### config.mk
export PLATFORM = asap7
export DESIGN_NAME = pulse_stretcher_flat
export DESIGN_NICKNAME = d
export VERILOG_FILES = /design/src/rtl/pulse_stretcher_if.sv /design/src/rtl/pulse_stretcher.sv /design/src/flat_wrapper.sv
export SDC_FILE = /design/constraint.sdc
export NUM_CORES = 1
export LEC_CHECK = 0
export CAP_MARGIN = 20
export CELL_PAD_IN_SITES_DETAIL_PLACEMENT = 0
export CELL_PAD_IN_SITES_GLOBAL_PLACEMENT = 2
export CORE_MARGIN = 1.5
export CORE_UTILIZATION = 30
export CORNER = BC
export CTS_BUF_LIST = BUFx2_ASAP7_75t_R BUFx4_ASAP7_75t_R BUFx8_ASAP7_75t_R
export DETAILED_ROUTE_END_ITERATION = 10
export DONT_BUFFER_PORTS = 1
export HOLD_SLACK_MARGIN = 6.0
export PLACE_DENSITY_LB_ADDON = 0.1
export SYNTH_ARGS = -nofsm -noshare
export SYNTH_HDL_FRONTEND = slang
export SYNTH_SLANG_ARGS = --single-unit
### constraint.sdc
# times in ps, capacitances in fF
create_clock -name clk -period 180 [get_ports clk]
set_input_delay 18 -clock clk [delete_from_list [all_inputs] [get_ports clk]]
set_output_delay 18 -clock clk [all_outputs]
set_load 0.5 [all_outputs]
### src/rtl/pulse_stretcher_if.sv
// pulse_stretcher_if
//   Groups the event/level signals of pulse_stretcher.
//   pulse_in   : event strobe, one event per sampled high cycle
//   signal_out : stretched output level
//   busy       : stretcher is not idle
//   pending    : queued events not yet started
//   overflow   : one-cycle flag, an event was dropped
//   master modport drives pulse_in; slave modport is the stretcher side.
interface pulse_stretcher_if #(
    parameter int PEND_W = 3
);
    logic              pulse_in;
    logic              signal_out;
    logic              busy;
    logic [PEND_W-1:0] pending;
    logic              overflow;

    modport master (
        output pulse_in,
        input  signal_out,
        input  busy,
        input  pending,
        input  overflow
    );

    modport slave (
        input  pulse_in,
        output signal_out,
        output busy,
        output pending,
        output overflow
    );
endinterface

### src/rtl/pulse_stretcher.sv
// pulse_stretcher
//   Turns single-cycle event pulses into fixed-width high periods, each
//   followed by a mandatory low gap. Events arriving while a period is in
//   progress are queued in a saturating counter; an event arriving with the
//   queue full is dropped and flagged on overflow for one cycle.
//   clk   : single clock, rising edge
//   reset : asynchronous, active-low
//   bus   : pulse_stretcher_if.slave (pulse_in in; signal_out, busy,
//           pending, overflow out, all registered)
//
// state | meaning
// ------+---------------------------------------------------------------
// IDLE  | nothing in progress, output low, waiting for an event
// HIGH  | output high, cnt counts the remaining high cycles down to 0
// GAP   | output low, cnt counts the remaining gap cycles down to 0
module pulse_stretcher #(
    parameter int HIGH_CYCLES = 128,
    parameter int GAP_CYCLES  = 128,
    parameter int CNT_W       = 8,
    parameter int PEND_W      = 3
) (
    input  logic               clk,
    input  logic               reset,
    pulse_stretcher_if.slave   bus
);

    typedef enum logic [1:0] {
        IDLE = 2'd0,
        HIGH = 2'd1,
        GAP  = 2'd2
    } state_t;

    localparam logic [CNT_W-1:0]  HIGH_LOAD = CNT_W'(HIGH_CYCLES - 1);
    localparam logic [CNT_W-1:0]  GAP_LOAD  = CNT_W'(GAP_CYCLES - 1);
    localparam logic [PEND_W-1:0] PEND_MAX  = '1;

    state_t            state;
    logic [CNT_W-1:0]  cnt;
    logic [PEND_W-1:0] pend_q;
    logic              sig_q;
    logic              busy_q;
    logic              ovf_q;

    logic cnt_zero;
    logic restart;
    logic queue_evt;

    assign cnt_zero = (cnt == '0);

    // Restart when the gap expires with a queued event or a fresh pulse in
    // the same cycle; a fresh pulse then starts the period directly instead
    // of passing through the queue.
    assign restart = (state == GAP) && cnt_zero &&
                     ((pend_q != '0) || bus.pulse_in);

    // On a restart cycle an incoming pulse cancels the dequeue, so it never
    // counts as a queue increment (and therefore never overflows).
    assign queue_evt = bus.pulse_in && (state != IDLE) && !restart;

    always_ff @(posedge clk or negedge reset) begin
        if (!reset) begin
            state  <= IDLE;
            cnt    <= '0;
            pend_q <= '0;
            sig_q  <= 1'b0;
            busy_q <= 1'b0;
            ovf_q  <= 1'b0;
        end else begin
            ovf_q <= 1'b0;

            if (queue_evt) begin
                if (pend_q == PEND_MAX) begin
                    ovf_q <= 1'b1;
                end else begin
                    pend_q <= pend_q + PEND_W'(1);
                end
            end

            case (state)
                IDLE: begin
                    if (bus.pulse_in) begin
                        state  <= HIGH;
                        cnt    <= HIGH_LOAD;
                        sig_q  <= 1'b1;
                        busy_q <= 1'b1;
                    end
                end
                HIGH: begin
                    if (cnt_zero) begin
                        state <= GAP;
                        cnt   <= GAP_LOAD;
                        sig_q <= 1'b0;
                    end else begin
                        cnt <= cnt - CNT_W'(1);
                    end
                end
                GAP: begin
                    if (!cnt_zero) begin
                        cnt <= cnt - CNT_W'(1);
                    end else if (restart) begin
                        state <= HIGH;
                        cnt   <= HIGH_LOAD;
                        sig_q <= 1'b1;
                        if ((pend_q != '0) && !bus.pulse_in) begin
                            pend_q <= pend_q - PEND_W'(1);
                        end
                    end else begin
                        state  <= IDLE;
                        busy_q <= 1'b0;
                    end
                end
                default: begin
                    state  <= IDLE;
                    cnt    <= '0;
                    sig_q  <= 1'b0;
                    busy_q <= 1'b0;
                end
            endcase
        end
    end

    assign bus.signal_out = sig_q;
    assign bus.busy       = busy_q;
    assign bus.pending    = pend_q;
    assign bus.overflow   = ovf_q;

endmodule

### src/flat_wrapper.sv
// flat-port wrapper written by rule: the top's interface ports become plain ports
module pulse_stretcher_flat 
#(
    parameter int HIGH_CYCLES = 128,
    parameter int GAP_CYCLES  = 128,
    parameter int CNT_W       = 8,
    parameter int PEND_W      = 3
)
  (clk, reset, bus_pulse_in, bus_signal_out, bus_busy, bus_pending, bus_overflow);
  pulse_stretcher_if #(.PEND_W(PEND_W)) bus_i ();
  input  logic clk;
  input  logic reset;
  input wire logic [$bits(bus_i.pulse_in)-1:0] bus_pulse_in;
  output wire logic [$bits(bus_i.signal_out)-1:0] bus_signal_out;
  output wire logic [$bits(bus_i.busy)-1:0] bus_busy;
  output wire logic [$bits(bus_i.pending)-1:0] bus_pending;
  output wire logic [$bits(bus_i.overflow)-1:0] bus_overflow;
  assign bus_i.pulse_in = bus_pulse_in;
  assign bus_signal_out = bus_i.signal_out;
  assign bus_busy = bus_i.busy;
  assign bus_pending = bus_i.pending;
  assign bus_overflow = bus_i.overflow;
  pulse_stretcher #(.HIGH_CYCLES(HIGH_CYCLES), .GAP_CYCLES(GAP_CYCLES), .CNT_W(CNT_W), .PEND_W(PEND_W)) u_core (.clk(clk), .reset(reset), .bus(bus_i));
endmodule
==> impl.org, run 1 <==
** Timing
- Setup slack after layout :: 4.290 ps
- Final sum of negative setup slack :: 0 ps
- On the final layout, the worst clock skew is 2.650 ps.
- The total count of hold-check failures in the final report was 0.
- Fraction of the cycle the final worst path needs :: 97.62%
- Setup repair after global routing left no endpoint under its margin.
- Static timing analysis puts the maximum clock frequency at ~5700 MHz.
- Count of final max-slew check failures :: 0
- Minimum period implied by the final worst setup slack :: 175.7 ps
- Transition time at the pin with the least slew margin :: roughly 53 ps
- Setup violations remaining at the end of the flow were counted as 0.
- Headroom to the max-slew limit came out at ~83%.

** Die
- Die outline area :: between 100 and 150 um2
- Die outline width :: 10.06 um
- In this run the standard cell core region covers between 40 and 50 um2.
- I/O pin cnt :: 9
- Die Ht :: 10.06 um
- Starting density of the core :: between 30% and 40%
- Number of core rows :: 25

** Clocking
- The clock passes through at most 2 buffers.
- Clk Latency, worst-skew pair :: around 34 ps
- CTS H-tree lvls :: 1
- Once the clock tree was built, the resizer swapped 0 gates to a different size.
- TritonCTS sink count :: 16
- After clock tree synthesis, the setup repair step added 0 buffers.
- TritonCTS created 3 clock buffers.
- The root buffer cell chosen for the clock tree is BUFx2_ASAP7_75t_R.
- TritonCTS built the clock tree.
- Clock-pin slew was measured on the worst setup and hold paths at between 20 and 25 ps.

** Route
- Average wire per standard cell :: roughly 1.5 um
- Total Wirelength :: around 300 um
- After the first detailed-routing iteration, the DRC count stood at 22.
- For this run, design rule violations remaining after detail routing come to 0.
- For this run, the detailed router's first-pass iteration total came to 3.
- Vias/cell :: roughly 5.7
- Number of vias after detailed routing :: 1138
- The detail route stage leaves a number of antenna-violating nets equal to 0.

** Power
- Summed over all cells, the static leakage comes to 10.71 nW.
- Peak ir drop on the vdd network :: about 4.7 mV
- Int Pwr :: approximately 410 uW
- Sequential cells burn around a third of the power.
- Of the total power, the clock network draws 15.0%.
- Sw frac :: about a third
- Comb power frac :: between 50% and 60%
- Dividing total power by cell area gives a power density of around 33000 mW/mm2.
- For this design the total switching power over the nets is about 210 uW.
- Total power after layout :: ~630 uW

** Setup path
- The worst setup path is launched from a flop.
- On the critical path the largest part of the delay comes from compound AO/OA/AOI/OAI gates.
- Data arrives at the worst endpoint at 196 ps.
- Path type of the worst setup path :: reg2reg
- Traced cell by cell, the critical path runs through BUFx6f, AND4x1, AO32x1, AO21x1, OA21x2.
- For this run, the slowest stage of the critical path takes 51 ps.
- At the worst endpoint, the required time is 201 ps.
- Along the worst path, the maximum fanout reaches 6.
- CP Capture Type :: flop
- On the critical path, the stage with the largest delay is an instance of DFFASRHQNx1_ASAP7_75t_R.
- Together, buffers and inverters on the worst path number 1.

** Logic synthesis
- Library cell occupying the most area in the post-synthesis netlist :: DFFASRHQNx1_ASAP7_75t_R
- For this run, the number of Yosys warnings is 1.
- Most frequent cells after synthesis :: INVx1_ASAP7_75t_R (17), DFFASRHQNx1_ASAP7_75t_R (16), AO21x1_ASAP7_75t_R (15), OA21x2_ASAP7_75t_R (14), NAND2x1_ASAP7_75t_R (7)
- XOR/XNOR Fraction of Synth Area :: between 2 and 2.5%
- Summing every instance area after synthesis gives 14.97 um2.
- Of the total synthesized cell area, the portion taken by full adders, half adders and majority gates is less than 1%.
- Fraction of synthesized cell area taken by the top area cell type :: between 40% and 50%
- Basic-gate share of the synthesized area counting and, or, nand and nor cells :: between 20 and 25%
- Cells after Synth :: roughly 110
- After synthesis, the largest family of logic cells by area is compound AO/OA/AOI/OAI gates.
- Avg Synthesized Cell Area :: about 0.13 um2
- Most frequent cell after synthesis :: INVx1_ASAP7_75t_R
- In the synthesized netlist the async set-or-reset flop fraction comes to 100.0%.
- Counting distinct cell types in the post-synthesis netlist gives 33.
- Main synth FF type :: DFFASRHQNx1_ASAP7_75t_R
- Cells taking the most area after synthesis :: DFFASRHQNx1_ASAP7_75t_R (41%), OA21x2_ASAP7_75t_R (9.5%), AO21x1_ASAP7_75t_R (8.8%), INVx1_ASAP7_75t_R (5.0%), NAND2x1_ASAP7_75t_R (4.1%)
- Post-synthesis compound-gate area fraction :: just under 30%
- Post-synthesis sequential area ratio :: between 40 and 50%
- The synthesized design contains 16 register bits.

** Placement
- Port buffering added 0 buffers.
- Worst slack, placed :: ~9.5 ps
- Once placement finished, the instance area stood at around 18 um2.
- The congestion estimate from routability-driven global placement came to just over 0.5.
- Once detailed placement completed, the half-perimeter wirelength came to between 200 and 250 um.

** Finish
- 0 antenna diodes ended up in the layout.
- Proportion of layout cells with a drive suffix above 1 :: around 37%
- For this run, the share of the core covered by cells in the final layout is approximately two fifths.
- Area growth from synthesis to layout :: 27.94%
- The final layout contains 154 nets.
- The finished cells cover 19.16 um2.

** Global route
- Wire length of the first global-routing pass :: between 400 and 500 um
- Aggregate global-route resource usage :: 3.756%
- Total congestion overflow :: 0
- Entering global routing, the biggest net connects 17 pins.
- The via count of the first global-routing pass is roughly 1000.

** Run status
- The run finished with clean final reports.

** Flow run
- The tool flagged a number of max-cap violations equal to 0.

** Min path
- Hold Path Class :: in2reg
## through the flow
step	cells	hold slack, ps
2_1_floorplan	127	1.097
3_3_place_gp	192	1.579
3_5_place_dp	192	1.523
4_1_cts	200	7.842
5_1_grt	200	7.613
6_report	200	8.185
## final timing paths
check | start | end | slack [ps] | cells past startpoint
setup / recovery | u_core.state[0] | u_core.cnt[3] | 4 | 5
hold / removal | bus_pulse_in | u_core.bus.pending[2] | 8 | 3
hold reg to reg | u_core.bus.signal_out | u_core.bus.signal_out | 50 | 2
max in group asynchronous | reset | u_core.cnt[3] | 157 | 3
setup reg to reg | u_core.state[0] | u_core.cnt[3] | 4 | 5
min in group asynchronous | reset | u_core.bus.pending[2] | 10 | 3
## area by class of cell
type / instances / area [um2]
Fill cell: 240 / 28.23
Multi-Input combinational cell: 75 / 7.902
Sequential cell: 16 / 6.065
Timing Repair Buffer: 21 / 1.837
Tap cell: 50 / 1.458
Inverter: 18 / 0.8019
Tie cell: 16 / 0.6998
Clock buffer: 4 / 0.3937
## power groups by stage
stage | clock network (mW) | logic (mW) | registers [mW]
after floorplan | 0 | 0.227 | 0.238
after global placement | 0 | 0.310 | 0.220
after detailed placement | 0 | 0.310 | 0.220
after CTS | 0.0954 | 0.317 | 0.216
after global routing | 0.0990 | 0.331 | 0.218
final | 0.0941 | 0.316 | 0.216
## flip-flops by register name, indices dropped and copies added, names as in the netlist
register	flops
u_core.bus.signal_out	1
u_core.bus.pending	3
u_core.state	2
u_core.bus.busy	1
u_core.cnt	8
u_core.bus.overflow	1
## kinds of logic after synthesis
| kind of cell | Yosys count |
|---|---|
| flip-flops | 16 |
| AO/OA/AOI/OAI | 42 |
| AND/OR/NAND/NOR | 30 |
| buffers and inverters | 20 |
| other | 1 |
| adder cells (fa/ha/maj) | 1 |
| XOR/XNOR | 2 |
## tightest hold or removal path, cell delays in order
cell	delay, ps
INVx1_ASAP7_75t_R	8
AND4x1_ASAP7_75t_R	23
OAI21x1_ASAP7_75t_R	7
## routing by layer
metal / vias up / routed length, um / global-route usage [%]
M1: 448 / - / -
M2: 640 / 131 / 9.353
M3: 41 / 144 / 6.873
M4: 9 / 14 / 0.9670
M5: 0 / 7 / 1.043
M6: 0 / 0 / 0
M7: - / 0 / 0
## repair_timing
item,4_1_cts,5_1_grt
endpoints found under the setup margin,0,0
hold endpoints to repair,22,0
hold buffers,4,0
## cell usage in the layout, fill, tap and decap left out, drive strengths merged, types with 2 or more instances in the layout
cell / Yosys / final
BUF: 2 / 25
INV: 18 / 18
DFFASRHQN: 16 / 16
TIEHI: 1 / 16
AO21: 15 / 15
OA21: 14 / 14
NAND2: 8 / 8
AND3: 6 / 6
AOI21: 4 / 4
AND2: 4 / 4
AND4: 3 / 3
OR4: 3 / 3
OAI21: 3 / 3
AO22: 2 / 2
OR2: 2 / 2
Note: power is estimated with default switching activity, not from simulation.
==> run 2, diff against run 1 <==
CORE_UTILIZATION = 40   (was 30)
GPL_TIMING_DRIVEN = 0   (was not set)
clock period = 170 ps   (was 180 ps; I/O delays follow)
==> run 2 against run 1 <==
Net effect:
- the run now ends with negative setup slack unresolved
- routed wire length fell by 4.4%
- via count rose by 0.62%
- clock power fell by 28%
- cell count fell by 2.5%
- flip-flop and latch count did not move
- sequential power rose by 11%
- global-route usage rose by 0.76 points
- maximum frequency rose by 1.7%
- critical path type unchanged
==> impl.org, run 2 (synthesis gave the netlist of run 1 again) <==
** Finish
- The post-route netlist has 40.40% of its cells at a drive strength greater than 1.
- Commonest non-fill, non-tap cells in the layout :: BUFx3_ASAP7_75t_R (17), DFFASRHQNx1_ASAP7_75t_R (16), TIEHIx1_ASAP7_75t_R (16), INVx1_ASAP7_75t_R (15), AO21x1_ASAP7_75t_R (15)
- At the end of the flow, the number of nets in the layout was about 160.
- Fill cell count :: between 200 and 250
- From synthesis to final layout, the design area changed by 27.84%.
- With fillers left out, the area of the finished cells amounts to 19.14 um2.
- Once layout is complete, the cells apart from fillers number ~200.
- More flip-flops sit in one register than any other, and that register is u_core.cnt.
- The repair_antennas step left the layout with diodes totalling 0.
- The register with the most flip-flops in the layout has 8 of them.
- Commonest non-fill, non-tap cell in the layout :: BUFx3_ASAP7_75t_R

** Global route
- The total overflow left after global routing is 0.
- Entering global routing, the biggest net connects 17 pins.
- Across every metal layer, demand over resource in global routing totals roughly 4.5%.
- The first global-routing pass estimated roughly 470 um of wire.
- The via count of the first global-routing pass came to 1047.

** Placement
- Detailed placement finished with a half-perimeter wire length of ~200 um.
- Routability Congestion :: between 0.4 and 0.5
- Cell Count Post-Placement :: 171
- Once placement finished, the instance area stood at around 17 um2.
- In this run the tool buffered the top-level ports with 0 buffer cells.
- Worst slack, placed :: -14.84 ps

** Timing
- Setup repair after global routing could not meet its margin everywhere.
- Subtracting the final worst setup slack from the clock period gives ~170 ps.
- Hold timing on the final database bottoms out at a slack of approximately 6.9 ps.
- Setup slack after layout :: -2.856 ps
- At the pin with the least slew margin, the transition time is just over 50 ps.
- Normalized max-slew margin :: around 84%
- The total count of hold-check failures in the final report is 0.
- Setup violations remaining at the end of the flow were counted as 9.
- Count of final max-slew check failures :: 0
- The clock arrives with just under 2 ps of skew.
- Timing-limited maximum frequency :: 5785 MHz
- Fraction of the cycle the final worst path needs :: 101.7%

** Setup path
- Endpoint required time on the critical path :: roughly 190 ps
- The critical path is of the reg2reg type.
- Largest fanout of any net on the critical path :: 8
- Data arrives at the worst endpoint at between 150 and 200 ps.
- Worst setup SP type :: flop
- CP Capture Type :: flop
- Setup slack on the worst reg-to-reg path comes out at -3 ps.

** Power
- Leak :: between 10 and 15 nW
- Total power after layout :: 639.6 uW
- Peak ir drop on the vdd network :: between 5 and 6 mV
- Power spread over the standard cell area amounts to 33410 mW/mm2.

** Die
- I/O pin cnt :: 9
- Starting density of the core :: around two fifths
- Number of core rows :: 22
- The die covers 83.14 um2.
- Core footprint :: roughly 36 um2
- Die Ht :: between 9 and 10 um
- Die outline width :: ~9 um

** Route
- The first detailed-routing pass took 3 iterations.
- Routed M2 length :: 111 um
- For this block, the initial DRC count from the detailed router was 27.
- Vias/cell :: 5.872
- Count of antenna-violating nets left after detailed routing :: 0
- Total Wirelength :: between 200 and 300 um
- For this run, design rule violations remaining after detail routing come to 0.
- The routed layout has between 1000 and 1500 vias.
- Routed length on M4 :: approximately 14 um
- The routed design uses between 100 and 150 um of M3 wire.
- Dividing the detail-routed wire length by the instance count gives 1.462 um.

** Run status
- The flow ran to the end, but the final reports show violations.
- Failing checks :: negative setup slack

** Clocking
- TritonCTS sink count :: 16
- TritonCTS created 3 clock buffers.
- Worst-case clock buffer depth :: 2
- CTS built an H-tree with a depth of 1.
- Clock slew at reported path FFs :: approximately 20 ps
- TritonCTS built the clock tree.
- Clk Latency, worst-skew pair :: ~32 ps
- The root buffer cell chosen for the clock tree is BUFx2_ASAP7_75t_R.

** Flow run
- Max_cap viols :: 0

** Min path
- Hold Path Class :: in2reg
run 2: stage by stage:
step           utilization, %  setup TNS (ps)
6_report                52.82          -14.91
5_1_grt                 52.82          -45.87
4_1_cts                 50.04          -64.78
3_5_place_dp            46.66          -123.0
3_3_place_gp            46.66          -125.7
2_1_floorplan               -          -10.95
run 2: area by class of cell:
class                   instances  area (um2)  share of cell area, %
multi-input cells              75       8.048                  42.04
flip-flops and latches         16       6.065                  31.68
repair buffers                 21       1.779                  9.292
well taps                      44       1.283                  6.702
inverters                      18      0.8311                  4.341
tie cells                      16      0.6998                  3.656
clock buffers                   3      0.2187                  1.142
plain buffers                   2      0.2187                  1.142
run 2: timing repair:
action / CTS / global route
endpoints found under the setup margin: 15 / 14
hold buffers: 4 / 0
hold endpoints to repair: 21 / 0
setup buffers: 8 / 9
pin swaps: 2 / 12
resized for setup: 1 / 6
run 2: worst paths after layout:
path	start	endpoint	depth (start not counted)
worst min-delay path	bus_pulse_in	u_core.bus.pending[2]	4
worst min register to register	u_core.bus.signal_out	u_core.bus.signal_out	2
worst max-delay path	u_core.cnt[4]	u_core.cnt[0]	5
max in group asynchronous	reset	u_core.cnt[3]	3
min in group asynchronous	reset	u_core.bus.pending[0]	3
worst max register to register	u_core.cnt[4]	u_core.cnt[0]	5
run 2: where the power goes:
part           switching (mW)  total (mW)  internal [mW]
Clock                  0.0437      0.0678         0.0241
Combinational           0.141       0.333          0.192
Sequential             0.0386       0.239          0.200
Total                   0.224       0.640          0.416
run 2: routing by layer:
metal,global-route usage (%),vias up,part of all wire [%]
M1,-,451,-
M2,9.513,636,39
M3,9.552,47,52
M4,1.122,11,4.9
M5,1.697,0,3.9
M6,0,0,0
M7,0,-,0
run 2: critical path: stages (launching register included):
cell and delay [ps]:
DFFASRHQNx1_ASAP7_75t_R 51, AND3x4_ASAP7_75t_R 28, AND2x4_ASAP7_75t_R 16, AND4x1_ASAP7_75t_R 15
OAI21x1_ASAP7_75t_R 25, OA21x2_ASAP7_75t_R 24
==> run 3, diff against run 2 <==
CORE_UTILIZATION = 43   (was 40)
==> run 3 against run 2 <==
Net effect:
- the flow still finishes with violations (negative setup slack)
- register-to-register slack improved by 3 ps
- routed wire length increased by 3.9%
- via count increased by 1.4%
- setup slack improved by 2.8 ps
- maximum frequency increased by 1.6%
- worst hold slack improved by 2.2 ps
- critical path depth increased by 1
- sequential power decreased by 3%
- first-iteration DRC count decreased by 26%
- largest cell class unchanged
- clock power increased by 44%
- design area increased by 3.4%
==> impl.org, run 3 (synthesis gave the netlist of run 1 again) <==
** Finish
- For this run, the share of the core covered by cells in the final layout is 59.33%.
- The register with the most flip-flops in the layout has 8 of them.
- Relative to the synthesized area, the layout overhead comes to 32.23%.
- Diode count :: 0
- The library cells used most frequently in the layout, excluding fill and tap cells, are BUFx3_ASAP7_75t_R (20), DFFASRHQNx1_ASAP7_75t_R (16), TIEHIx1_ASAP7_75t_R (16), INVx1_ASAP7_75t_R (15), AO21x1_ASAP7_75t_R (15).
- The library cell used most frequently in the layout, excluding fill and tap cells, is BUFx3_ASAP7_75t_R.
- Proportion of layout cells with a drive suffix above 1 :: a little over two fifths
- Count of non-filler cells in the finished layout :: 199
- Biggest register :: u_core.cnt
- Net count of the finished layout :: about 160

** Placement
- Routability Congestion :: 0.4770
- Detailed placement HPWL :: 198.5 um
- OpenSTA, run right after detailed placement, puts the worst setup slack at -14.68 ps.
- Input and output buffers added on the ports amount to 0.
- The number of placed instances, taps included, is 169.

** Timing
- In the post-route analysis, the smallest setup slack over all paths is -0.08410 ps.
- Fraction of the cycle the final worst path needs :: 100.0%
- Number of hold-slack violations in the final timing report :: 0
- For the final database, setup skew stands at roughly 3 ps.
- Count of final max-slew check failures :: 0
- Summed over all failing endpoints, the final setup total negative slack is -0.08410 ps.
- Timing-limited maximum frequency :: just under 6000 MHz
- Transition time at the pin with the least slew margin :: ~51 ps
- Total setup violations reported at the end of the flow :: 1
- Normalized max-slew margin :: 83.95%
- Minimum period implied by the final worst setup slack :: 170.1 ps
- RSZ-0062 raised after global routing :: true

** Route
- Remaining design rule violation count :: 0
- Dividing the detail-routed wire length by the instance count gives between 1 and 1.5 um.
- Vias/cell :: ~5.8
- The first detailed-routing pass ran for 2 iterations.
- Wires add up to 296 um.
- The routed layout has between 1000 and 1500 vias.
- After the first detailed-routing iteration, the DRC count stood at 20.
- Count of antenna-violating nets left after detailed routing :: 0

** Setup path
- Of all nets on the critical path, the largest fanout is 5.
- On the critical path, the stage with the largest delay is an instance of DFFASRHQNx1_ASAP7_75t_R.
- The number of buffers and inverters on the critical path is 1.
- In this run the worst setup path begins at u_core.cnt[0].
- Worst setup SP type :: flop
- Grouping stages by cell kind, the critical path spends the most delay in flip-flops.
- Endpoint required time on the critical path :: approximately 190 ps
- Path type of the worst setup path :: reg2reg
- The critical path goes through AND3x4, AND2x4, AO221x2, BUFx3, AOI21x1, AO21x1.
- In this design, the stage delay of the slowest critical-path cell is 49 ps.
- In this run the critical register-to-register path is launched from u_core.cnt[0].
- Data arrives at the worst endpoint at about 190 ps.
- CP Capture Type :: flop

** Clocking
- Total CTS buffers :: 3
- TritonCTS sink count :: 16
- Worst-case clock buffer depth :: 2
- CTS placed an instance of BUFx2_ASAP7_75t_R at the clock tree root.
- TritonCTS clock tree :: built
- For the worst-skew pair, the clock arrives at the later sink with an insertion delay of roughly 33 ps.
- In this run the number of H-tree levels came out at 1.
- Clock slew at reported path FFs :: around 23 ps

** Power
- The design draws around 690 uW.
- Leak :: 11.88 nW
- The worst-case IR drop observed on VDD is approximately 15 mV.
- Power spread over the standard cell area amounts to 34850 mW/mm2.

** Run status
- The final reports fail on negative setup slack.
- The run finished, with violations left.

** Min path
- In this run the most critical hold path is launched from bus_pulse_in.
- The path class of the tightest hold or removal check is in2reg.

** Global route
- Wire length of the first global-routing pass :: 490 um
- Pin count of the biggest net entering global routing :: 17
- The via count of the first global-routing pass came to 1068.
- Across every metal layer, demand over resource in global routing totals under 10%.
- Total congestion overflow :: 0

** Die
- Die outline area :: ~80 um2
- Die Ht :: approximately 9 um
- Number of core rows :: 21
- Once the floorplan was initialized, standard cells occupied around 45% of the core.
- Die outline width :: a little under 9 um
- Core footprint :: around 33 um2
- 9 I/O pins were placed.

** Flow run
- Max_cap viols :: 0
run 3: cell types whose count changed in the layout (fill, tap and decap cells not counted):
cell / before / now
BUFx3_ASAP7_75t_R: 17 / 20
BUFx6f_ASAP7_75t_R: 1 / 3
AO22x1_ASAP7_75t_R: 1 / 2
AO22x2_ASAP7_75t_R: 1 / 0
BUFx8_ASAP7_75t_R: 0 / 1
run 3: power breakdown:
| group | leakage [nW] | internal, mW | switching, mW |
|---|---|---|---|
| Clock | 0.283 | 0.0503 | 0.0471 |
| Combinational | 9.66 | 0.208 | 0.153 |
| Sequential | 1.94 | 0.200 | 0.0315 |
| Total | 11.9 | 0.458 | 0.232 |
run 3: timing repair:
item	in CTS	in global routing
endpoints found under the hold margin	22	0
cloned	0	0
endpoints found under the setup margin	14	11
pin swaps	9	5
setup buffers	19	3
hold buffers	4	0
resized for setup	5	1
run 3: stage by stage:
step | hold WS [ps] | area [um2]
2_1_floorplan | 0.09650 | 15.63
3_5_place_dp | 0.4333 | 16.85
6_report | 9.175 | 19.80
3_3_place_gp | 0.4816 | 16.85
4_1_cts | 8.027 | 19.46
5_1_grt | 9.260 | 19.80
run 3: final timing paths:
kind / to / depth (start not counted) / slack [ps]
setup / recovery: u_core.bus.pending[0] / 6 / -0.08
hold / removal: u_core.bus.pending[2] / 3 / 9
setup reg to reg: u_core.bus.pending[0] / 6 / -0.08
hold reg to reg: u_core.bus.signal_out / 2 / 49
max in group asynchronous: u_core.bus.signal_out / 3 / 147
min in group asynchronous: u_core.cnt[0] / 3 / 10
run 3: tightest hold or removal path, stage by stage:
cell	delay (ps)
INVx1_ASAP7_75t_R	8
AND4x1_ASAP7_75t_R	23
OAI21x1_ASAP7_75t_R	7
run 3: cell type report:
class                      instances  area, um2
fill                             195      13.57
multi-input combinational         75      8.034
sequential                        16      6.065
timing repair buffer              26      2.333
tap                               42      1.225
inverter                          18     0.8311
tie                               16     0.6998
clock buffer                       4     0.3937
buffer                             2     0.2187
run 3: routing by layer:
layer / vias to the layer above / global-route usage [%] / wire length [um]
M3: 46 / 10.24 / 151
M5: 0 / 1.509 / 11
M1: 462 / - / -
M4: 12 / 1.101 / 18
M2: 641 / 10.62 / 115
M6: 0 / 0 / 0
M7: - / 0 / 0
